===== src/rtl/mul_div_seq_pkg.sv =====
// Shared definitions for the sequential multiply/divide unit:
// FSM states, operation encoding and ALU control words.
package mul_div_seq_pkg;

  typedef enum logic [1:0] {
    S_IDLE = 2'd0,
    S_RUN  = 2'd1,
    S_DONE = 2'd2
  } state_t;

  localparam logic OP_MUL = 1'b0;
  localparam logic OP_DIV = 1'b1;

  typedef struct packed {
    logic sr;
    logic ss;
    logic na;
    logic nb;
    logic xo;
    logic no;
    logic ic;
    logic ci;
  } alu_cw_t;

  localparam alu_cw_t CW_ADD = '{sr: 1'b0, ss: 1'b0, na: 1'b0, nb: 1'b0,
                                 xo: 1'b0, no: 1'b0, ic: 1'b0, ci: 1'b0};
  // Subtract is a + ~b + 1, so carry out high means no borrow.
  localparam alu_cw_t CW_SUB = '{sr: 1'b0, ss: 1'b0, na: 1'b0, nb: 1'b1,
                                 xo: 1'b0, no: 1'b0, ic: 1'b0, ci: 1'b1};

endpackage


===== src/rtl/mul_div_seq_alu.sv =====
// Combinational ALU shared by the multiply and divide iterations:
// optional operand inversion, add or xor, optional shift right, output/carry inversion.
module mul_div_seq_alu
  import mul_div_seq_pkg::*;
#(
  parameter int W = 16
) (
  input  logic [W-1:0] a,
  input  logic [W-1:0] b,
  input  alu_cw_t      cw,
  output logic [W-1:0] out,
  output logic         cf
);

  logic [W-1:0] aa;
  logic [W-1:0] bb;
  logic [W:0]   pre;
  logic [W-1:0] shifted;

  always_comb begin
    aa = cw.na ? ~a : a;
    bb = cw.nb ? ~b : b;
    if (cw.xo) begin
      pre = {1'b0, aa ^ bb};
    end else begin
      pre = {1'b0, aa} + {1'b0, bb} + {{W{1'b0}}, cw.ci};
    end
    // ss selects an arithmetic shift by replicating the top bit.
    shifted = cw.sr ? {cw.ss & pre[W-1], pre[W-1:1]} : pre[W-1:0];
    out     = cw.no ? ~shifted : shifted;
    cf      = cw.sr ? pre[0] : (pre[W] ^ cw.ic);
  end

endmodule


===== src/rtl/mul_div_seq.sv =====
// Sequential 16-bit unsigned multiplier / divider: one shift-add or
// restoring-divide step per cycle through a single shared ALU.
module mul_div_seq
  import mul_div_seq_pkg::*;
#(
  parameter int W = 16
) (
  input  logic         clk,
  input  logic         rst,
  input  logic         start,
  input  logic         op,
  input  logic [W-1:0] opa,
  input  logic [W-1:0] opb,
  output logic         busy,
  output logic         done,
  output logic [W-1:0] res_hi,
  output logic [W-1:0] res_lo,
  output logic         dz
);

  state_t       state_q, state_d;
  logic [3:0]   step_q, step_d;
  logic         op_q, op_d;
  logic [W-1:0] hi_q, hi_d;
  logic [W-1:0] lo_q, lo_d;
  logic [W-1:0] m_q, m_d;
  logic         dz_q, dz_d;
  logic         busy_q, busy_d;
  logic         done_q, done_d;

  logic [W-1:0] alu_a, alu_b, alu_out, rs;
  alu_cw_t      alu_cw;
  logic         alu_cf;

  mul_div_seq_alu #(.W(W)) u_alu (
    .a   (alu_a),
    .b   (alu_b),
    .cw  (alu_cw),
    .out (alu_out),
    .cf  (alu_cf)
  );

  // hi/lo/m hold H/L/M for multiply and R/Q/D for divide.
  always_comb begin
    rs = {hi_q[W-2:0], lo_q[W-1]};
    if (op_q == OP_MUL) begin
      alu_a  = hi_q;
      alu_b  = lo_q[0] ? m_q : '0;
      alu_cw = CW_ADD;
    end else begin
      alu_a  = rs;
      alu_b  = m_q;
      alu_cw = CW_SUB;
    end
  end

  always_comb begin
    state_d = state_q;
    step_d  = step_q;
    op_d    = op_q;
    hi_d    = hi_q;
    lo_d    = lo_q;
    m_d     = m_q;
    dz_d    = dz_q;
    unique case (state_q)
      S_IDLE: begin
        if (start) begin
          op_d   = op;
          dz_d   = 1'b0;
          step_d = '0;
          hi_d   = '0;
          if (op == OP_DIV && opb == '0) begin
            state_d = S_DONE;
            dz_d    = 1'b1;
            hi_d    = opa;
            lo_d    = '1;
            m_d     = opb;
          end else begin
            state_d = S_RUN;
            lo_d    = (op == OP_MUL) ? opb : opa;
            m_d     = (op == OP_MUL) ? opa : opb;
          end
        end
      end
      S_RUN: begin
        if (op_q == OP_MUL) begin
          hi_d = {alu_cf, alu_out[W-1:1]};
          lo_d = {alu_out[0], lo_q[W-1:1]};
        end else if (hi_q[W-1] | alu_cf) begin
          hi_d = alu_out;
          lo_d = {lo_q[W-2:0], 1'b1};
        end else begin
          hi_d = rs;
          lo_d = {lo_q[W-2:0], 1'b0};
        end
        step_d = step_q + 4'd1;
        if (step_q == 4'd15) begin
          state_d = S_DONE;
        end
      end
      S_DONE: begin
        state_d = S_IDLE;
      end
      default: begin
        state_d = S_IDLE;
      end
    endcase
    busy_d = (state_d != S_IDLE);
    done_d = (state_d == S_DONE);
  end

  always_ff @(posedge clk or posedge rst) begin
    if (rst) begin
      state_q <= S_IDLE;
      step_q  <= '0;
      op_q    <= OP_MUL;
      hi_q    <= '0;
      lo_q    <= '0;
      m_q     <= '0;
      dz_q    <= 1'b0;
      busy_q  <= 1'b0;
      done_q  <= 1'b0;
    end else begin
      state_q <= state_d;
      step_q  <= step_d;
      op_q    <= op_d;
      hi_q    <= hi_d;
      lo_q    <= lo_d;
      m_q     <= m_d;
      dz_q    <= dz_d;
      busy_q  <= busy_d;
      done_q  <= done_d;
    end
  end

  assign busy   = busy_q;
  assign done   = done_q;
  assign res_hi = hi_q;
  assign res_lo = lo_q;
  assign dz     = dz_q;

endmodule

===== config.mk =====
export PLATFORM = asap7
export DESIGN_NAME = mul_div_seq
export DESIGN_NICKNAME = d
export VERILOG_FILES = /design/src/rtl/mul_div_seq_pkg.sv /design/src/rtl/mul_div_seq_alu.sv /design/src/rtl/mul_div_seq.sv
export SDC_FILE = /design/constraint.sdc
export NUM_CORES = 1
export LEC_CHECK = 0
export BUFFER_PORTS_ARGS = -buffer_cell BUFx2_ASAP7_75t_R
export CAP_MARGIN = 10
export CORE_ASPECT_RATIO = 1.2
export CORE_MARGIN = 1
export CORE_UTILIZATION = 35
export CORNER = WC
export CTS_CLUSTER_SIZE = 8
export DETAILED_ROUTE_END_ITERATION = 12
export PLACE_DENSITY_LB_ADDON = 0.15
export SLEW_MARGIN = 10
export SYNTH_ARGS = -nofsm -noshare
export SYNTH_HDL_FRONTEND = slang
export SYNTH_SLANG_ARGS = --single-unit

===== constraint.sdc =====
# times in ps, capacitances in fF
create_clock -name clk -period 1300 [get_ports clk]
set_clock_uncertainty 15 [all_clocks]
set_input_delay 390 -clock clk [delete_from_list [all_inputs] [get_ports clk]]
set_output_delay 390 -clock clk [all_outputs]
set_load 2 [all_outputs]

==> impl_metrics.csv, run 1 <==
group,metric,value,unit
status,outcome,"finished, final reports clean",
place,placed_cell_area,93.8,sq um
timing,slew_violations,0,
floorplan,num_io_pins,71,
setup_path,critPathKind,"register to register",
timing,fmax,1050,MHz
logic_synthesis,synth.cell_area,88.0,sq um
timing,fin_crit_sh,0.736,
floorplan,core_area,249,sq um
clocking,cts.reportedPaths.clkPinSlew,31,ps
power,p_per_area,6110,nW/um^2
global_routing,grt_pass1_wl,3.63,mm
place,numPlacedInstances,909,
logic_synthesis,yosys_warnings,1,
setup_path,crit_required,1341,ps
timing,final_hold_viol_count,0,
timing,setup_viol_count_final,0,
logic_synthesis,ys.flop_type,"DFFASRHQNx1",
logic_synthesis,synth.avg_cell_area,0.123,sq um
final_layout,nets,830,
power,design_power_total,0.585,mW
global_routing,grt_pass1_vias,6529,
route,vias,7176,
clocking,clock-sinks,57,
timing,rsz0062_at_grt,"no",
floorplan,dieArea,319,sq um
route,viasPerCell,7.77,
clocking,cts_resized,0,
power,peakVddDrop,1490,uV
final_layout,area_growth,8.61,%
route,drt-total-wl,2.41,mm
final_layout,final_area,95.6,sq um
clocking,h-tree-depth,3,
place,hpwl,1.75,mm
floorplan,row_count,64,
timing,fin_tns_setup,0,ps
final_layout,fill_cells,1285,
logic_synthesis,ys_seq_area_frac,0.246,
setup_path,crit_path_max_fanout,26,
clocking,cts_buffers,9,
power,leakage,877,nW
setup_path,r2r_slack,343,ps
global_routing,grt_use_total,0.0918,
logic_synthesis,synth-seq-cells,57,
min_path,worstHoldPathType,"register to register",
route,firstDrtPassIters,4,
clocking,clk_path_buf_depth,2,
final_layout,fin_cells,924,
global_routing,gr-total-overflow,0,
timing,slew_headroom,0.194,
floorplan,start_util,0.353,
clocking,post-cts-setup-buffer-count,0,
setup_path,cp.arrival,997,ps
logic_synthesis,async_flop_share,1.00,
clocking,insertion_delay,92,ps
floorplan,chipHeight,19.4,um
logic_synthesis,synth_cells,714,
global_routing,grt_max_degree,52,
route,drtIter0Drc,227,
timing,tightest_slew,258,ps
clocking,clock-root-buffer,"BUFx4",
logic_synthesis,synth_cell_types,45,
setup_path,endpoint_kind,"register",
job,drv_cap,0,
route,drc,0,
final_layout,drive_above_1_share,0.396,
clocking,ctsHoldBuffers,0,
final_layout,post-route-util,0.384,
route,wl_per_cell,2.61,um
floorplan,die_w,16.5,um
place,io_buffers,70,
clocking,cts_tree,"done",
final_layout,num_antenna_cells,0,
place,gp_congestion,0.565,
timing,fin_crit,957,ps
setup_path,startpoint_type,"register",
route,ant_nets,0,
==> power by group <==
group	switching, mW	internal [mW]
Sequential	0.0340	0.0745
Combinational	0.214	0.226
Clock	0.0159	0.0191
Total	0.264	0.319
==> metal layers <==
| layer | up-vias | track usage | wire length [um] |
|---|---|---|---|
| M4 | 34 | 0.0181 | 172 |
| M2 | 4111 | 0.209 | 942 |
| M6 | 0 | 0 | 0 |
| M7 | - | 0 | 0 |
| M3 | 381 | 0.197 | 1250 |
| M1 | 2650 | - | - |
| M5 | 0 | 0.0191 | 45 |
==> Yosys cell counts, types with 2 or more instances <==
cell type | n | area [sq um]
AO21x1 | 63 | 5.51
AOI211x1 | 9 | 1.57
OA21x2 | 21 | 2.14
BUFx12f | 5 | 1.31
BUFx3 | 11 | 0.962
AND2x2 | 24 | 2.10
DFFASRHQNx1 | 57 | 21.6
AOI221x1 | 7 | 1.43
FAx1 | 2 | 0.408
AOI22x1 | 5 | 0.729
AND4x1 | 3 | 0.306
XOR2x2 | 2 | 0.321
OR5x1 | 4 | 0.467
OA33x2 | 2 | 0.292
OR4x1 | 3 | 0.306
AND3x1 | 15 | 1.31
OR3x1 | 28 | 2.45
AO221x1 | 14 | 2.04
MAJx2 | 17 | 2.23
AO31x2 | 2 | 0.467
NAND2x1 | 58 | 5.07
AO32x1 | 12 | 1.40
NOR2x1 | 33 | 2.89
BUFx4f | 3 | 0.350
BUFx2 | 48 | 3.50
AO22x1 | 3 | 0.394
OA31x2 | 4 | 0.875
OA22x2 | 13 | 1.90
INVx2 | 7 | 0.408
NOR3x1 | 3 | 0.481
OA211x2 | 73 | 8.51
OAI22x1 | 8 | 1.17
XNOR2x2 | 12 | 1.92
AOI21x1 | 27 | 3.15
OR2x2 | 38 | 3.32
INVx1 | 63 | 2.76
OAI21x1 | 7 | 0.816
==> sequential cells by signal, summed over array words and instances, names as in the netlist <==
signal and cells:
m_q 16, res_hi 16, res_lo 16, step_q 4
busy 1, done 1, dz 1, op_q 1
state_q 1
==> worst max-delay path, stage by stage, from the launching register on <==
cell         delay, ps
DFFASRHQNx1        147
BUFx2              115
AND3x1              59
AO21x1              30
FAx1                47
INVx1               36
FAx1                41
AO21x1              43
AO221x1             60
OA31x2              48
OR3x1               54
OA211x2             99
AO221x1             60
AO21x1              38
AOI22x1             22
==> final cells by class <==
type / count / area, sq um / area share
Multi-Input combinational cell: 516 / 56.7 / 0.593
Sequential cell: 57 / 21.6 / 0.226
Timing Repair Buffer: 79 / 5.82 / 0.0609
Tap cell: 128 / 3.73 / 0.0390
Inverter: 72 / 3.47 / 0.0363
Tie cell: 57 / 2.49 / 0.0261
Clock buffer: 14 / 1.72 / 0.0180
Clock inverter: 1 / 0.0875 / 0.000915
==> kinds of logic after synthesis <==
kind of cell | synth area share
flip-flops | 0.246
buffers and inverters | 0.110
AND/OR/NAND/NOR | 0.217
AO/OA/AOI/OAI | 0.371
other | 0.000497
XOR/XNOR | 0.0255
adder cells (fa/ha/maj) | 0.0300
==> stage by stage <==
step / hold slack, ps / worst slack (ps)
after detailed placement: 80.3 / 258
after global placement: 79.3 / 267
after CTS: 80.2 / 343
final: 79.6 / 343
after floorplan: 73.3 / 330
after global routing: 82.7 / 316
==> path summary, 6_finish.rpt <==
| path | from | to | cells after the start |
|---|---|---|---|
| setup / recovery | op_q$_DFFE_PP0P_ | res_hi[5]$_DFFE_PP0P_ | 14 |
| hold / removal | m_q[1]$_DFFE_PP0P_ | m_q[1]$_DFFE_PP0P_ | 1 |
| setup reg to reg | op_q$_DFFE_PP0P_ | res_hi[5]$_DFFE_PP0P_ | 14 |
| hold reg to reg | m_q[1]$_DFFE_PP0P_ | m_q[1]$_DFFE_PP0P_ | 1 |
| max in group asynchronous | rst | res_lo[0]$_DFFE_PP0P_ | 3 |
| min in group asynchronous | rst | step_q[2]$_DFFE_PP0P_ | 2 |
==> layout by cell type, fill, tap and decap left out, types with 27 or more instances in the layout <==
cell,instances
AO21x1,62
NAND2x1,58
DFFASRHQNx1,57
OR2x2,38
TIEHIx1,57
AOI21x1,27
OA211x2,73
NOR2x1,33
INVx1,62
OR3x1,28
BUFx2,78
(Power assumes the default switching activity.)
==> run 2, diff against run 1 <==
==> constraint.sdc (replaced) <==
# times in ps, capacitances in fF
create_clock -name clk -period 958 [get_ports clk]
set_clock_uncertainty 15 [all_clocks]
set_input_delay 287.4 -clock clk [delete_from_list [all_inputs] [get_ports clk]]
set_output_delay 287.4 -clock clk [all_outputs]
set_load 2 [all_outputs]
==> run 2 against run 1 <==
Net effect: sequential power rose by 37%; wire length grew 2.2%; global-route usage grew 0.14 points; hold slack improved by 7.0 ps.
==> impl_metrics.csv, run 2 (synthesis results as in run 1) <==
group,metric,value,unit
floorplan,chipHeight,19.4,um
timing,slew_headroom,0.245,
job,drv_cap,0,
final_layout,layout_commonest_cell,"BUFx2",
global_routing,grt_use_total,0.0932,
timing,fin_tns_setup,0,ps
setup_path,endpoint_kind,"register",
status,outcome,"finished, final reports clean",
power,leakage,885,nW
route,drtIter0Drc,265,
global_routing,gr-total-overflow,0,
place,numPlacedInstances,910,
setup_path,timing.rr.start,"op_q$_DFFE_PP0P_",
setup_path,cp.arrival,924,ps
clocking,cts_tree,"done",
setup_path,reg2regPathDepth,11,
setup_path,crit_required,997,ps
floorplan,num_io_pins,71,
place,hpwl,1.79,mm
place,io_buffers,70,
setup_path,critPathKind,"register to register",
power,p_per_area,8360,nW/um^2
route,vias,7252,
timing,setup_viol_count_final,0,
timing,rsz0062_at_grt,"no",
power,peakVddDrop,1600,uV
setup_path,startpoint_type,"register",
route,viasPerCell,7.83,
place,gp_congestion,0.581,
route,ant_nets,0,
clocking,cts_resized,0,
timing,worst_hold_slack,86.5,ps
global_routing,grt_pass1_wl,3.69,mm
clocking,clock-sinks,57,
min_path,min_from,"step_q[3]$_DFFE_PP0P_",
timing,fmax,1130,MHz
clocking,post-cts-setup-buffer-count,0,
timing,tightest_slew,242,ps
clocking,insertion_delay,91,ps
timing,fin_crit,885,ps
route,drt-total-wl,2.46,mm
final_layout,fin_cells,926,
setup_path,r2r_slack,73,ps
floorplan,die_w,16.5,um
final_layout,drive_above_1_share,0.397,
global_routing,grt_max_degree,81,
timing,slew_violations,0,
floorplan,dieArea,319,sq um
setup_path,r2r-end,"res_hi[5]$_DFFE_PP0P_",
final_layout,num_antenna_cells,0,
timing,fin_crit_sh,0.924,
timing,final_hold_viol_count,0,
route,wl_per_cell,2.66,um
clocking,cts.reportedPaths.clkPinSlew,31,ps
final_layout,nets,831,
clocking,h-tree-depth,3,
clocking,clk_path_buf_depth,2,
min_path,whs_path_depth,1,
floorplan,row_count,64,
route,firstDrtPassIters,4,
setup_path,worstSetupStartpoint,"op_q$_DFFE_PP0P_",
final_layout,mostFrequentLayoutCells,"BUFx2, OA211x2, INVx1, AO21x1, NAND2x1",
min_path,worstHoldPathType,"register to register",
clocking,cts_buffers,9,
global_routing,grt_pass1_vias,6618,
floorplan,start_util,0.353,
clocking,clock-root-buffer,"BUFx4",
setup_path,crit_path_max_fanout,43,
min_path,min_to,"done$_DFF_PP0_",
clocking,ctsHoldBuffers,0,
final_layout,area_growth,9.05,%
route,drc,0,
floorplan,core_area,249,sq um
==> run 2: changes by cell type in the layout (fill, tap and decap cells not counted) <==
cell / delta
BUFx8: -1
BUFx10: +2
BUFx5: -1
BUFx6f: +2
BUFx2: +2
BUFx3: -1
INVx4: -1
==> run 2: power breakdown <==
part | switching (mW) | internal (mW) | leakage [nW]
Sequential | 0.0475 | 0.101 | 143
Clock | 0.0217 | 0.0304 | 36.1
Combinational | 0.293 | 0.308 | 706
==> run 2: worst max-delay path, stage by stage, from the launching register on <==
cell	delay (ps)
DFFASRHQNx1	167
BUFx6f	89
BUFx2	82
AO32x1	64
NOR3x1	24
AO221x1	61
OA31x2	49
OR3x1	53
OA211x2	100
AO221x1	61
AO21x1	37
AOI22x1	24
==> run 2: per-stage QoR <==
| step | util | setup slack [ps] | area, sq um | total power, mW |
|---|---|---|---|---|
| floorplan | - | 7.15 | 90.5 | 0.691 |
| global placement | 0.377 | 65.7 | 93.9 | 0.743 |
| detailed placement | 0.377 | 58.6 | 93.9 | 0.747 |
| CTS | 0.385 | 79.6 | 96.0 | 0.801 |
| global route | 0.385 | 56.4 | 96.0 | 0.832 |
| finish | 0.385 | 73.0 | 96.0 | 0.802 |
==> run 2: how the worst max path moves through the flow <==
stage | endpoint | slack, ps | cells past startpoint
CTS | res_hi[7]$_DFFE_PP0P_ | 80 | 13
floorplan | res_hi[5]$_DFFE_PP0P_ | 7 | 20
global placement | res_hi[8]$_DFFE_PP0P_ | 66 | 9
global route | res_hi[5]$_DFFE_PP0P_ | 56 | 11
finish | res_hi[5]$_DFFE_PP0P_ | 73 | 11
detailed placement | res_hi[9]$_DFFE_PP0P_ | 59 | 9
==> run 2: layer usage <==
metal  wire [um]  GRT usage
M7             0          0
M4           185     0.0187
M2           946      0.210
M3          1270      0.199
M5            56     0.0223
M6             0          0
==> run 2: cell type report <==
| class | count | area, sq um |
|---|---|---|
| fillers | 1331 | 153 |
| repair buffers | 80 | 5.98 |
| inverters | 72 | 3.47 |
| multi-input cells | 516 | 56.7 |
| well taps | 128 | 3.73 |
| tie cells | 57 | 2.49 |
| clock buffers | 16 | 2.03 |
| flip-flops and latches | 57 | 21.6 |
==> run 3, diff against run 2 <==
--- a/config.mk
+++ b/config.mk
@@ -7,7 +7,7 @@
 export LEC_CHECK = 0
 export BUFFER_PORTS_ARGS = -buffer_cell BUFx2_ASAP7_75t_R
 export CAP_MARGIN = 10
-export CORE_ASPECT_RATIO = 1.2
+export CORE_ASPECT_RATIO = 1.4
 export CORE_MARGIN = 1
 export CORE_UTILIZATION = 35
 export CORNER = WC
==> constraint.sdc (replaced) <==
# times in ps, capacitances in fF
create_clock -name clk -period 940 [get_ports clk]
set_clock_uncertainty 15 [all_clocks]
set_input_delay 282 -clock clk [delete_from_list [all_inputs] [get_ports clk]]
set_output_delay 282 -clock clk [all_outputs]
set_load 2 [all_outputs]
==> run 3 against run 2 <==
Net effect: wire length fell by 1.9%; combinational power increased by 1%; count of clock-buffer cells in the layout shrank 2; maximum frequency is 0.19% higher; global-route usage decreased by 0.30 points; critical path depth increased by 2.
==> impl_metrics.csv, run 3 (synthesis results as in run 1) <==
group,metric,value,unit
status,outcome,"finished, final reports clean",
global_routing,gr-total-overflow,0,
timing,setup_ws,56.7,ps
setup_path,reg2regPathDepth,13,
min_path,worstHoldPathType,"register to register",
power,leakage,885,nW
route,top_layer,"M5",
route,vias,7166,
timing,setup_viol_count_final,0,
place,pre_cts_ws,56.8,ps
route,drtIter0Drc,203,
setup_path,cp-endpoint,"res_hi[7]$_DFFE_PP0P_",
setup_path,worstSetupStartpoint,"op_q$_DFFE_PP0P_",
clocking,h-tree-depth,3,
clocking,post-cts-setup-buffer-count,0,
floorplan,num_io_pins,71,
final_layout,nets,831,
floorplan,core_area,248,sq um
floorplan,die_w,15.4,um
final_layout,fill_cells,1275,
clocking,cts_tree,"done",
route,ant_nets,0,
setup_path,cp.arrival,933,ps
route,drc,0,
job,drv_cap,0,
timing,fmax,1130,MHz
setup_path,startpoint_type,"register",
timing,fin_crit_sh,0.940,
final_layout,drive_above_1_share,0.397,
setup_path,crit_required,990,ps
global_routing,grt_use_total,0.0902,
place,hpwl,1.77,mm
timing,rsz0062_at_grt,"no",
clocking,cts_buffers,9,
clocking,clock-root-buffer,"BUFx4",
route,wl_m3,1.29,mm
power,p_per_area,8460,nW/um^2
global_routing,grt_pass1_vias,6566,
timing,final_hold_viol_count,0,
setup_path,timing.rr.start,"op_q$_DFFE_PP0P_",
route,firstDrtPassIters,4,
clocking,cts_resized,0,
final_layout,area_growth,9.34,%
setup_path,r2r-end,"res_hi[7]$_DFFE_PP0P_",
global_routing,grt_max_degree,55,
power,peakVddDrop,2230,uV
clocking,clock-sinks,57,
floorplan,row_count,69,
place,gp_congestion,0.556,
final_layout,post-route-util,0.387,
timing,slew_violations,0,
setup_path,r2r_slack,57,ps
place,io_buffers,70,
clocking,ctsHoldBuffers,0,
clocking,cts.reportedPaths.clkPinSlew,30,ps
final_layout,final_area,96.2,sq um
final_layout,multi_input_area,56.7,sq um
place,placed_cell_area,94.2,sq um
final_layout,num_antenna_cells,0,
setup_path,endpoint_kind,"register",
floorplan,chipHeight,20.8,um
floorplan,dieArea,320,sq um
setup_path,crit_path_max_fanout,39,
timing,slew_headroom,0.263,
timing,fin_crit,883,ps
final_layout,layout_commonest_cell,"BUFx2",
global_routing,grt_pass1_wl,3.66,mm
route,viasPerCell,7.66,
clocking,insertion_delay,92,ps
setup_path,critPathKind,"register to register",
route,drt-total-wl,2.42,mm
clocking,clk_path_buf_depth,2,
final_layout,mostFrequentLayoutCells,"BUFx2, OA211x2, INVx1, AO21x1, NAND2x1",
final_layout,seq_area,21.6,sq um
route,wl_m4,201,um
timing,tightest_slew,236,ps
floorplan,start_util,0.354,
route,m2_length,866,um
route,wl_per_cell,2.58,um
run 3: cell types whose count changed in the layout (fill, tap and decap cells not counted):
cell / before / now
BUFx2: 80 / 78
BUFx6f: 2 / 0
INVx4: 1 / 3
BUFx5: 0 / 2
run 3: worst min-delay path by stage:
stage	start	to	slack [ps]	depth (start not counted)
after global routing	step_q[3]$_DFFE_PP0P_	done$_DFF_PP0_	87	1
final	step_q[3]$_DFFE_PP0P_	done$_DFF_PP0_	79	1
after CTS	step_q[3]$_DFFE_PP0P_	done$_DFF_PP0_	81	1
after detailed placement	step_q[3]$_DFFE_PP0P_	done$_DFF_PP0_	82	1
after global placement	step_q[3]$_DFFE_PP0P_	done$_DFF_PP0_	81	1
after floorplan	m_q[1]$_DFFE_PP0P_	m_q[1]$_DFFE_PP0P_	73	1
run 3: per-layer routing:
layer / up-vias / GRT usage
M7: - / 0
M6: 0 / 0
M2: 4069 / 0.194
M1: 2653 / -
M4: 39 / 0.0170
M5: 0 / 0.0207
M3: 405 / 0.202
run 3: final cells by class:
type,instances,share of cell area
tap,138,0.0418
sequential,57,0.225
multi-input combinational,516,0.589
clock buffer,14,0.0195
tie,57,0.0259
inverter,72,0.0361
timing repair buffer,80,0.0615
clock inverter,2,0.00182
run 3: stage by stage:
stage | hold WS, ps | instances | TNS [ps] | power [mW]
floorplan | 73.3 | 770 | -0.512 | 0.705
global placement | 81.0 | 920 | 0 | 0.756
detailed placement | 82.4 | 920 | 0 | 0.758
CTS | 81.4 | 936 | 0 | 0.814
global route | 86.6 | 936 | 0 | 0.847
finish | 79.0 | 936 | 0 | 0.814
run 3: power breakdown:
| part | switching [mW] | leakage [nW] | internal [mW] |
|---|---|---|---|
| Combinational | 0.297 | 704 | 0.312 |
| Clock | 0.0227 | 37.0 | 0.0302 |
| Sequential | 0.0481 | 143 | 0.103 |
| Total | 0.368 | 885 | 0.445 |
run 3: critical path, stage by stage (launching register included):
cell and delay, ps:
DFFASRHQNx1 157, INVx11 58, AO21x1 57, FAx1 68, INVx1 41, FAx1 54
AO21x1 40, AO221x1 51, OA31x2 58, OR3x1 31, OA211x2 95, OR2x2 57
OA211x2 38, OA22x2 32
